--- src/rtl/fan_speed_ctrl_if.sv ---
// rtl/fan_speed_ctrl_if.sv - front-panel buttons in, demux enable/select out
interface fan_speed_ctrl_if;
  logic btn_pwr;
  logic btn_up;
  logic btn_down;
  logic e;
  logic s1;
  logic s0;
  logic ramping;

  modport master (
    output btn_pwr, btn_up, btn_down,
    input  e, s1, s0, ramping
  );

  modport slave (
    input  btn_pwr, btn_up, btn_down,
    output e, s1, s0, ramping
  );
endinterface

--- src/rtl/fan_speed_ctrl.sv ---
// rtl/fan_speed_ctrl.sv - debounced power/up/down buttons driving a soft-start fan select
module fan_speed_ctrl #(
  parameter int DEBOUNCE_CYCLES = 16,
  parameter int RAMP_CYCLES     = 32
) (
  input  logic             clk,
  input  logic             rst_n,
  fan_speed_ctrl_if.slave  bus
);

  localparam int DCW = (DEBOUNCE_CYCLES > 1) ? $clog2(DEBOUNCE_CYCLES) : 1;
  localparam int RCW = (RAMP_CYCLES > 1) ? $clog2(RAMP_CYCLES) : 1;
  localparam logic [DCW-1:0] DB_LAST   = DCW'(DEBOUNCE_CYCLES - 1);
  localparam logic [RCW-1:0] RAMP_LAST = RCW'(RAMP_CYCLES - 1);

  typedef enum logic {ST_OFF, ST_RUN} state_t;

  // Button index 0 = power, 1 = up, 2 = down.
  logic [2:0]     btn_raw;
  logic [2:0]     meta_q, meta_d;
  logic [2:0]     sync_q, sync_d;
  logic [2:0]     deb_q, deb_d;
  logic [2:0]     deb_prev_q, deb_prev_d;
  logic [2:0]     press_q, press_d;
  logic [DCW-1:0] cnt_q [3];
  logic [DCW-1:0] cnt_d [3];

  assign btn_raw = {bus.btn_down, bus.btn_up, bus.btn_pwr};

  always_comb begin
    meta_d     = btn_raw;
    sync_d     = meta_q;
    deb_d      = deb_q;
    deb_prev_d = deb_q;
    press_d    = deb_q & ~deb_prev_q;
    for (int i = 0; i < 3; i++) begin
      cnt_d[i] = '0;
      if (sync_q[i] != deb_q[i]) begin
        if (cnt_q[i] == DB_LAST) begin
          deb_d[i] = sync_q[i];
        end else begin
          cnt_d[i] = cnt_q[i] + 1'b1;
        end
      end
    end
  end

  always_ff @(posedge clk or negedge rst_n) begin
    if (!rst_n) begin
      meta_q     <= '0;
      sync_q     <= '0;
      deb_q      <= '0;
      deb_prev_q <= '0;
      press_q    <= '0;
      for (int i = 0; i < 3; i++) cnt_q[i] <= '0;
    end else begin
      meta_q     <= meta_d;
      sync_q     <= sync_d;
      deb_q      <= deb_d;
      deb_prev_q <= deb_prev_d;
      press_q    <= press_d;
      for (int i = 0; i < 3; i++) cnt_q[i] <= cnt_d[i];
    end
  end

  // Power wins; up and down together cancel each other.
  logic pwr_p, up_p, dn_p;
  assign pwr_p = press_q[0];
  assign up_p  = ~press_q[0] & press_q[1] & ~press_q[2];
  assign dn_p  = ~press_q[0] & ~press_q[1] & press_q[2];

  state_t         state_q, state_d;
  logic [1:0]     cur_q, cur_d;
  logic [1:0]     tgt_q, tgt_d;
  logic [RCW-1:0] tmr_q, tmr_d;
  logic           e_q, e_d;
  logic           ramping_q, ramping_d;

  always_comb begin
    state_d = state_q;
    cur_d   = cur_q;
    tgt_d   = tgt_q;
    tmr_d   = '0;
    if (up_p && tgt_q != 2'b11) tgt_d = tgt_q + 2'd1;
    if (dn_p && tgt_q != 2'b00) tgt_d = tgt_q - 2'd1;
    case (state_q)
      ST_OFF: begin
        cur_d = 2'b00;
        if (pwr_p) state_d = ST_RUN;
      end
      ST_RUN: begin
        if (pwr_p) begin
          state_d = ST_OFF;
          cur_d   = 2'b00;
        end else begin
          // Slow-down is immediate; speed-up only ever creeps one level per interval.
          if (cur_q > tgt_d) cur_d = tgt_d;
          if (cur_d < tgt_d) begin
            if (tmr_q == RAMP_LAST) begin
              cur_d = cur_d + 2'd1;
            end else begin
              tmr_d = tmr_q + 1'b1;
            end
          end
        end
      end
      default: begin
        state_d = ST_OFF;
        cur_d   = 2'b00;
      end
    endcase
    e_d       = (state_d == ST_RUN);
    ramping_d = (state_d == ST_RUN) && (cur_d < tgt_d);
  end

  always_ff @(posedge clk or negedge rst_n) begin
    if (!rst_n) begin
      state_q   <= ST_OFF;
      cur_q     <= 2'b00;
      tgt_q     <= 2'b01;
      tmr_q     <= '0;
      e_q       <= 1'b0;
      ramping_q <= 1'b0;
    end else begin
      state_q   <= state_d;
      cur_q     <= cur_d;
      tgt_q     <= tgt_d;
      tmr_q     <= tmr_d;
      e_q       <= e_d;
      ramping_q <= ramping_d;
    end
  end

  assign bus.e       = e_q;
  assign bus.s1      = cur_q[1];
  assign bus.s0      = cur_q[0];
  assign bus.ramping = ramping_q;

endmodule

--- src/flat_wrapper.sv ---
// flat-port wrapper written by rule: the top's interface ports become plain ports
module fan_speed_ctrl_flat 
#(
  parameter int DEBOUNCE_CYCLES = 16,
  parameter int RAMP_CYCLES     = 32
)
  (clk, rst_n, bus_btn_pwr, bus_btn_up, bus_btn_down, bus_e, bus_s1, bus_s0, bus_ramping);
  fan_speed_ctrl_if bus_i ();
  input  logic clk;
  input  logic rst_n;
  input wire logic [$bits(bus_i.btn_pwr)-1:0] bus_btn_pwr;
  input wire logic [$bits(bus_i.btn_up)-1:0] bus_btn_up;
  input wire logic [$bits(bus_i.btn_down)-1:0] bus_btn_down;
  output wire logic [$bits(bus_i.e)-1:0] bus_e;
  output wire logic [$bits(bus_i.s1)-1:0] bus_s1;
  output wire logic [$bits(bus_i.s0)-1:0] bus_s0;
  output wire logic [$bits(bus_i.ramping)-1:0] bus_ramping;
  assign bus_i.btn_pwr = bus_btn_pwr;
  assign bus_i.btn_up = bus_btn_up;
  assign bus_i.btn_down = bus_btn_down;
  assign bus_e = bus_i.e;
  assign bus_s1 = bus_i.s1;
  assign bus_s0 = bus_i.s0;
  assign bus_ramping = bus_i.ramping;
  fan_speed_ctrl #(.DEBOUNCE_CYCLES(DEBOUNCE_CYCLES), .RAMP_CYCLES(RAMP_CYCLES)) u_core (.clk(clk), .rst_n(rst_n), .bus(bus_i));
endmodule
--- config.mk ---
export PLATFORM = ihp-sg13g2
export DESIGN_NAME = fan_speed_ctrl_flat
export DESIGN_NICKNAME = d
export VERILOG_FILES = /design/src/rtl/fan_speed_ctrl_if.sv /design/src/rtl/fan_speed_ctrl.sv /design/src/flat_wrapper.sv
export SDC_FILE = /design/constraint.sdc
export NUM_CORES = 1
export LEC_CHECK = 0
export BUFFER_PORTS_ARGS = -buffer_cell sg13g2_buf_2
export CORE_MARGIN = 18
export CORE_UTILIZATION = 50
export DETAILED_ROUTE_END_ITERATION = 12
export PLACE_DENSITY_LB_ADDON = 0.05
export SLEW_MARGIN = 40
export SYNTH_ARGS = -nofsm -noshare
export SYNTH_HDL_FRONTEND = slang
export SYNTH_SLANG_ARGS = --single-unit
--- constraint.sdc ---
create_clock -name clk -period 2.5 [get_ports clk]
set_input_delay 0.5 -clock clk [delete_from_list [all_inputs] [get_ports clk]]
set_output_delay 0.5 -clock clk [all_outputs]
set_load 0.005 [all_outputs]
==> results of run 1 <==
## power breakdown
| part | total [W] | internal (W) | switching, W |
|---|---|---|---|
| sequential | 0.000849 | 0.000839 | 0.0000105 |
| clock | 0.000264 | 0.000134 | 0.000130 |
| combinational | 0.0000301 | 0.0000127 | 0.0000174 |
| total | 0.00114 | 0.000986 | 0.000158 |
## logic make-up after synthesis
family | Yosys count | synth area share, %
AND/OR/NAND/NOR | 55 | 16.9
flip-flops | 38 | 66.1
XOR/XNOR | 18 | 9.28
AO/OA/AOI/OAI | 12 | 4.38
buffers and inverters | 6 | 1.42
multiplexers | 3 | 1.93
## metal layers
layer   global-route usage (%)  up-vias  wire [um]
Metal1                       -      526          -
Metal2                    11.0      442       1860
Metal3                    7.42        4       1530
Metal4                       0        0         11
Metal5                       0        -          0
## state kept, by name, summed over array words and instances (netlist names)
register and flops:
u_core.cur_q 2, u_core.press_q 3, u_core.deb_prev_d 3, u_core.deb_prev_q 3, u_core.bus.ramping 1, u_core.meta_q 3
u_core.tmr_q 5, u_core.state_q 1, u_core.sync_q 3, u_core.cnt_q 12, u_core.tgt_q 2
## layout make-up
class                   instances  share of cell area (%)
clock buffers                   9                    4.25
clock inverters                 2                   0.354
inverters                       6                    1.30
multi-input cells              88                    29.8
flip-flops and latches         38                    60.6
repair buffers                 14                    3.78
## Yosys cell counts
cell and instances:
a21o_1 2, a21oi_1 4, a21oi_2 1, a22oi_1 1, and2_1 1, dfrbpq_1 38, inv_1 4, inv_2 1
inv_4 1, mux2_1 3, nand2_1 5, nand2b_1 1, nand3_1 6, nand4_1 9, nor2_1 17, nor2b_1 7
nor3_1 8, o21ai_1 4, or2_1 1, xnor2_1 8, xor2_1 10
## worst max-delay path, cell delays in order (launching register included)
cell	delay [ns]
dfrbpq_1	0.23
xor2_1	0.13
a21o_1	0.11
nand4_1	0.27
inv_2	0.08
o21ai_1	0.09
a21oi_2	0.14
nor3_1	0.07
## worst max-delay path by stage
| stage | end | cells past startpoint |
|---|---|---|
| global placement | u_core.cnt_q[5] | 3 |
| CTS | u_core.tmr_q[2] | 7 |
| global route | u_core.bus.ramping | 6 |
| finish | u_core.tmr_q[2] | 7 |
| detailed placement | u_core.cnt_q[7] | 3 |
| floorplan | u_core.bus.ramping | 6 |
## metrics by stage
step | util [%] | hold WS, ns | cells | power (W) | setup WS (ns)
global placement | 54.9 | 0.184 | 146 | 0.000888 | 1.28
finish | 57.5 | 0.198 | 157 | 0.00114 | 1.27
detailed placement | 54.9 | 0.189 | 146 | 0.000889 | 1.27
global route | 57.5 | 0.207 | 157 | 0.00118 | 1.15
CTS | 57.5 | 0.200 | 157 | 0.00115 | 1.26
floorplan | - | 0.184 | 132 | 0.000873 | 1.42
==> results_dict.tcl, run 1 <==
set metrics [dict create \
    cellPowerDensity_nw_per_um2 372 \
    hold_buffers 0 \
    layout-drive-gt1-share_pct 12.7 \
    endpoint_kind "register" \
    crit_type "reg2reg" \
    hold-path-endpoint "u_core.sync_q[2]" \
    r2r_start "u_core.press_q[1]" \
    row_count 19 \
    start_util_pct 52.7 \
    hold_start "u_core.meta_q[2]" \
    cts-root-buf "buf_4" \
    fin_crit_ns 1.23 \
    yosysTopAreaCell "dfrbpq_1" \
    syn2layout_area_growth_pct 9.15 \
    clock_latency_ns 0.22 \
    wl_per_cell_um 21.7 \
    worstSetupStartpointType "register" \
    grt_antenna_before_repair 0 \
    first_pass_iters 4 \
    synth_cells 132 \
    die_w_um 111 \
    io_pins 9 \
    numCtsBuffers 9 \
    drc 0 \
    vias_per_cell 6.19 \
    syn_nets 137 \
    final_common_cell "dfrbpq_1" \
    multiInputGateArea_um2 914 \
    grt_max_degree 9 \
    drv_fanout 0 \
    postCtsSetupBuffers 0 \
    hpwl_um 2430 \
    ys_warn_count 1 \
    seq_area_um2 1860 \
    grt-ovfl-total 0 \
    whs_path_depth 0 \
    synth_area_leaders "dfrbpq_1 66%, xor2_1 5.2%, nor2_1 4.4%" \
    hold_class "reg2reg" \
    placed_cell_area_um2 2930 \
    clock-sinks 38 \
    tns_ns 0 \
    status "finished, final reports clean" \
    cts_resized 0 \
    drt-initial-drc-count 26 \
    rsz0062_at_grt "false" \
    grt_pass1_vias 1044 \
    reg2reg_depth 7 \
    grt_pass1_wl_um 5870 \
    max_freq_mhz 814 \
    place.gp.congestion 0.461 \
    synth_area_um2 2820 \
    die_h_um 111 \
    finClkSkew_ns 0.00469 \
    critPathLaunch "u_core.press_q[1]" \
    period_share_pct 49.1 \
    cts_tree "done" \
    setup_viol 0 \
    syn_area_per_cell_um2 21.3 \
    num_antenna_cells 0 \
    ir_worst_vdd_mv 4.47 \
    slew_violations 0 \
    arrival_ns 1.33 \
    dieArea_um2 12300 \
    maxSlewHeadroom_pct 88.9 \
    tap_cells 0 \
    cts.clk_slew.worst_paths_ns 0.04 \
    core_area_um2 5340 \
    crit_required_ns 2.60 \
    synth_seq_area_share_pct 66.1 \
    r2r-end "u_core.tmr_q[2]" \
    leakage_nw 157 \
    ant_nets 0 \
    cts_htree_levels 3 \
    clock_path_buffers 2 \
    ys_types 21 \
    nets 162 \
    track_usage_pct 4.49 \
    vias 972 \
    max_cap_violations 0 \
    hold_viol_final 0 \
    synth_top_area_share_pct 66.1 \
    synth.ff_latch_count 38 \
    worst_slew_pin_slew_ns 0.279 \
    most-common-layout-cells "38 x dfrbpq_1, 17 x nor2_1, 10 x xor2_1" \
    fin_area_um2 3070 \
    fill_cells 278 \
    drt-total-wl_um 3410 \
    r2r_setup_slack_ns 1.27 \
    io_buffers 8 \
    crit_path_max_fanout 5 \
]
Power figures use the tool's default switching activity.
==> run 2, diff against run 1 <==
Settings changed: ABC_AREA set to 1.
Clock period 2.5 ns to 1.3 ns, I/O delays scaled along.
==> run 2 against run 1 <==
Net effect:
- sequential share of layout area down 0.39 points
- area after synthesis up 0.52%
- non-clock buffer count unchanged
- fmax up 7.8%
- count of clock-buffer cells in the layout unchanged
- global-route usage down 0.35 points
- via count down 0.82%
- wire length down 4.5%
- flip-flop and latch count unchanged
- critical path depth up 4
- largest power group unchanged
- highest routed layer unchanged
==> results_dict.tcl, run 2 <==
set metrics [dict create \
    synth_cells 148 \
    tns_ns 0 \
    ys_warn_count 1 \
    whs_ns 0.125 \
    leakage_nw 157 \
    row_count 19 \
    syn_area_per_cell_um2 19.1 \
    seqPwrFrac_pct 74.3 \
    max_freq_mhz 877 \
    power.switching_w 0.000293 \
    nets 178 \
    slowest_delay_ns 0.24 \
    critPathLaunch "u_core.press_q[0]" \
    drt-total-wl_um 3250 \
    ant_nets 0 \
    p_int_w 0.00189 \
    synth.most_common_cell "dfrbpq_1" \
    synth_area_leaders "dfrbpq_1 66%, nor2_1 5.9%, nand2_1 4.4%" \
    die_w_um 111 \
    grt_pass1_wl_um 5410 \
    dieArea_um2 12400 \
    crit_path_frequent_cell "nand2_2" \
    io_buffers 8 \
    final_common_cell "dfrbpq_1" \
    hold_buffers 0 \
    syn2layout_area_growth_pct 9.29 \
    drv_fanout 0 \
    track_usage_pct 4.14 \
    seq_area_um2 1860 \
    first_pass_iters 4 \
    rsz0062_at_grt "false" \
    combPwrFrac_pct 2.7 \
    fill_cells 286 \
    cts.clk_slew.worst_paths_ns 0.04 \
    layout-drive-gt1-share_pct 22.0 \
    crit_chain "nor2_2 > nand3_1 > nand2_2 > nand2_2 > nor2b_2 > nand3_1 > nand2_1 > nand2_2 > nand2_2 > nand2_2 > a21oi_2" \
    clock-sinks 38 \
    maxSlewHeadroom_pct 91.9 \
    num_antenna_cells 0 \
    largest_reg_flops 12 \
    drt-initial-drc-count 23 \
    setup_viol 0 \
    slowest_stage "dfrbpq_1" \
    synth.ff_latch_count 38 \
    crit_required_ns 1.39 \
    worstSetupStartpointType "register" \
    grt_pass1_vias 970 \
    syn_nets 153 \
    most-common-layout-cells "38 x dfrbpq_1, 23 x nor2_1, 22 x inv_1" \
    cts_tree "done" \
    finClkSkew_ns 0.00390 \
    cellPowerDensity_nw_per_um2 706 \
    grt_antenna_before_repair 0 \
    grt_max_degree 9 \
    endpoint_kind "register" \
    vias_per_cell 5.57 \
    ir_worst_vdd_mv 4.56 \
    top_register "u_core.cnt_q" \
    hpwl_um 2410 \
    start_util_pct 52.6 \
    r2r_start "u_core.press_q[0]" \
    drc 0 \
    period_share_pct 87.7 \
    fin_crit_ns 1.14 \
    synth_top_area_share_pct 65.8 \
    critical_path.top_delay_family "simple AND/OR/NAND/NOR gates" \
    arrival_ns 1.23 \
    hold_class "in2reg" \
    tap_cells 0 \
    multiInputGateArea_um2 820 \
    crit_type "reg2reg" \
    worst_slew_pin_slew_ns 0.202 \
    status "finished, final reports clean" \
    clkPwrFrac_pct 23.0 \
    final_util_pct 57.5 \
    yosysTopAreaCell "dfrbpq_1" \
    postCtsSetupBuffers 0 \
    cts_resized 0 \
    clock_latency_ns 0.22 \
    grt-ovfl-total 0 \
    max_cap_violations 0 \
    crit_path_max_fanout 5 \
    cts-root-buf "buf_4" \
    worst-path-buf-inv 0 \
    vias 964 \
    synth_common_cells "38 x dfrbpq_1, 23 x nor2_1, 20 x inv_1" \
    top_regs "u_core.cnt_q (12), u_core.tmr_q (5)" \
    hold_viol_final 0 \
    numCtsBuffers 9 \
    ys_types 18 \
    core_area_um2 5380 \
    clock_path_buffers 2 \
    die_h_um 111 \
    io_pins 9 \
    synthFlopType "dfrbpq_1" \
    synth_seq_area_share_pct 65.8 \
    wl_per_cell_um 18.8 \
    hold_start "bus_btn_up" \
    place.gp.congestion 0.467 \
    synth_area_um2 2830 \
    switching_share_pct 13.4 \
    slew_violations 0 \
    cts_htree_levels 3 \
]
==> run 2: logic make-up (layout without fill, tap and decap cells) <==
group / Yosys count / after routing / synth area share, %
buffers and inverters: 23 / 48 / 5.26
AND/OR/NAND/NOR: 77 / 77 / 23.5
multiplexers: 3 / 3 / 1.92
flip-flops: 38 / 38 / 65.8
XOR/XNOR: 4 / 4 / 2.05
AO/OA/AOI/OAI: 3 / 3 / 1.54
==> run 2: power by group through the flow <==
stage | combinational [W] | clock [W] | sequential [W]
floorplan | 0.0000293 | 0 | 0.00164
global placement | 0.0000572 | 0 | 0.00164
detailed placement | 0.0000592 | 0 | 0.00164
CTS | 0.0000597 | 0.000526 | 0.00162
global route | 0.0000668 | 0.000571 | 0.00162
finish | 0.0000585 | 0.000502 | 0.00162
==> run 2: worst paths after layout <==
check | depth (start not counted) | endpoint | slack, ns
worst max-delay path | 11 | u_core.bus.ramping | 0.16
worst min register to register | 0 | u_core.sync_q[1] | 0.20
min in group asynchronous | 1 | u_core.tmr_q[0] | 0.28
worst min-delay path | 1 | u_core.meta_q[1] | 0.12
max in group asynchronous | 3 | u_core.meta_q[0] | 0.67
worst max register to register | 11 | u_core.bus.ramping | 0.16
==> run 2: stage by stage <==
| stage | setup slack (ns) | cell area [um2] | cells | total power [W] |
|---|---|---|---|---|
| after CTS | 0.164 | 3090 | 173 | 0.00221 |
| after global routing | 0.0432 | 3090 | 173 | 0.00226 |
| after global placement | 0.204 | 2950 | 162 | 0.00170 |
| final | 0.160 | 3090 | 173 | 0.00218 |
| after floorplan | 0.297 | 2830 | 148 | 0.00167 |
| after detailed placement | 0.182 | 2950 | 162 | 0.00170 |
==> run 2: area by class of cell <==
cell class | instances | area share [%]
Timing Repair Buffer | 14 | 3.93
Clock buffer | 9 | 4.22
Inverter | 23 | 4.81
Clock inverter | 2 | 0.352
Multi-Input combinational cell | 87 | 26.5
Sequential cell | 38 | 60.2
==> run 2: routing by layer <==
metal   vias up  wire length, um  share of wire [%]  global-route usage [%]
Metal3        2             1390                 43                    6.52
Metal1      546                -                  -                       -
Metal4        0                4               0.12                       0
Metal2      416             1860                 57                    10.5
Metal5        -                0                  0                       0
==> run 3, diff against run 2 <==
Settings changed: ABC_AREA 1 to unset, PLACE_DENSITY set to 0.8, PLACE_DENSITY_LB_ADDON 0.05 to unset.
==> run 3 against run 2 <==
Net effect:
- total power rose by 0.42%
- fmax is 3.7% lower
- register-to-register slack worse by 0.04 ns
- sequential share of layout area is 0.11 points higher
- largest power group unchanged
- core utilization increased by 0.27 points
- die area down 0.35%
- via count increased by 9.1%
- largest cell class unchanged
- count of clock-buffer cells in the layout is the same
- hold slack better by 0.0047 ns
- clock power down 1%
==> results_dict.tcl, run 3 (synthesis gave the netlist of run 1 again) <==
set metrics [dict create \
    vias 1052 \
    finClkSkew_ns 0.00203 \
    most-common-layout-cells "38 x dfrbpq_1, 17 x nor2_1, 10 x xor2_1" \
    wl_metal2_um 1940 \
    endpoint_kind "register" \
    final_util_pct 57.8 \
    whs_path_depth 1 \
    arrival_ns 1.29 \
    grt-ovfl-total 0 \
    fin_crit_ns 1.18 \
    clock-sinks 38 \
    wl_per_cell_um 22.1 \
    core_area_um2 5340 \
    switching_share_pct 13.5 \
    layout-drive-gt1-share_pct 12.6 \
    grt_max_degree 9 \
    top_register "u_core.cnt_q" \
    io_pins 9 \
    ant_nets 0 \
    worst-path-buf-inv 1 \
    crit_chain "xor2_1 > a21o_1 > nand4_1 > buf_1 > o21ai_1 > nand4_1 > and2_1" \
    crit_type "reg2reg" \
    crit_path_frequent_cell "nand4_1" \
    largest_reg_flops 12 \
    pre_cts_slack_ns 0.0931 \
    dieArea_um2 12300 \
    crit_required_ns 1.41 \
    tns_ns 0 \
    total_power_w 0.00219 \
    vias_per_cell 6.62 \
    slowest_delay_ns 0.24 \
    drt-total-wl_um 3510 \
    fill_cells 271 \
    hold_viol_final 0 \
    cts.clk_slew.worst_paths_ns 0.04 \
    start_util_pct 52.7 \
    die_w_um 111 \
    worstSetupStartpointType "register" \
    die_h_um 111 \
    first_pass_iters 4 \
    numCtsBuffers 9 \
    max_freq_mhz 845 \
    hold_class "in2reg" \
    critical_path.top_delay_family "simple AND/OR/NAND/NOR gates" \
    syn2layout_area_growth_pct 9.66 \
    cts_tree "done" \
    clkPwrFrac_pct 22.6 \
    slew_violations 0 \
    clock_latency_ns 0.22 \
    leakage_nw 158 \
    status "finished, final reports clean" \
    grt_pass1_vias 1030 \
    reg2reg_depth 7 \
    combPwrFrac_pct 2.8 \
    max_cap_violations 0 \
    drt-initial-drc-count 49 \
    row_count 19 \
    io_buffers 8 \
    nets 164 \
    dr_wl_metal3_um 1470 \
    grt_pass1_wl_um 5990 \
    num_antenna_cells 0 \
    setup_viol 0 \
    track_usage_pct 4.50 \
    rsz0062_at_grt "false" \
    cellPowerDensity_nw_per_um2 710 \
    cts-root-buf "buf_4" \
    slowest_stage "dfrbpq_1" \
    grt_antenna_before_repair 0 \
    seqPwrFrac_pct 74.6 \
    hold_buffers 0 \
    cts_htree_levels 3 \
    fin_area_um2 3090 \
    crit_cells 7 \
    placed_cell_area_um2 2940 \
    maxSlewHeadroom_pct 91.3 \
    worst_slew_pin_slew_ns 0.218 \
    hpwl_um 2580 \
    top_regs "u_core.cnt_q (12), u_core.tmr_q (5)" \
    drc 0 \
    power.switching_w 0.000295 \
    clock_path_buffers 2 \
    crit_path_max_fanout 5 \
    final_common_cell "dfrbpq_1" \
    period_share_pct 91.1 \
    drv_fanout 0 \
    routed-wl-metal4_um 111 \
    tap_cells 0 \
    timing.final.ws_setup_ns 0.116 \
    place.gp.congestion 0.471 \
    ir_worst_vdd_mv 3.23 \
    p_int_w 0.00190 \
]
[run 3: changes by cell type in the layout (fill, tap and decap cells not counted), sizes merged, moves of 2 or more]
cell and delta:
xnor2 +4, o21ai +4, inv -17, nand2 -19, xor2 +10, a21oi +2, nor2 -7, nor3 -7
nand4 +8, a21o +2, buf +2
[run 3: area by class of cell]
class / instances / area [um2] / area share [%]
Timing Repair Buffer: 16 / 131 / 4.23
Inverter: 6 / 39.9 / 1.29
Clock inverter: 2 / 10.9 / 0.353
Clock buffer: 9 / 131 / 4.23
Multi-Input combinational cell: 88 / 914 / 29.6
Sequential cell: 38 / 1860 / 60.3
[run 3: worst paths after layout]
path / start / end / slack (ns)
max: u_core.press_q[1] / u_core.bus.ramping / 0.12
min: bus_btn_down / u_core.meta_q[2] / 0.13
max reg2reg: u_core.press_q[1] / u_core.bus.ramping / 0.12
min reg2reg: u_core.meta_q[2] / u_core.sync_q[2] / 0.19
max in group asynchronous: rst_n / u_core.cnt_q[9] / 0.76
min in group asynchronous: rst_n / u_core.cnt_q[11] / 0.27
[run 3: repair_timing]
action,4_1_cts,5_1_grt
endpoints found under the hold margin,0,0
gates resized for setup,0,0
setup buffers,0,1
setup endpoints to repair,0,6
[run 3: worst reg2reg max path, stage delays in order (launching register included)]
cell and delay, ns:
dfrbpq_1 0.24, xor2_1 0.12, a21o_1 0.11, nand4_1 0.21
buf_1 0.14, o21ai_1 0.06, nand4_1 0.10, and2_1 0.09
[run 3: power groups by stage]
stage	clock network (W)	registers, W	logic, W
2_1_floorplan	0	0.00165	0.0000314
3_3_place_gp	0	0.00165	0.0000568
3_5_place_dp	0	0.00165	0.0000610
4_1_cts	0.000513	0.00163	0.0000613
5_1_grt	0.000552	0.00163	0.0000706
6_report	0.000496	0.00163	0.0000613
[run 3: routing by layer]
| layer | vias to the layer above | global-route usage [%] | share of wire [%] |
|---|---|---|---|
| Metal5 | - | 0 | 0 |
| Metal4 | 0 | 0 | 3.2 |
| Metal3 | 27 | 6.81 | 42 |
| Metal2 | 490 | 11.8 | 55 |
| Metal1 | 535 | - | - |
[run 3: through the flow]
step,hold WS [ns],cells
after floorplan,0.184,132
after global placement,0.184,147
after detailed placement,0.186,147
after CTS,0.118,158
after global routing,0.108,159
final,0.130,159
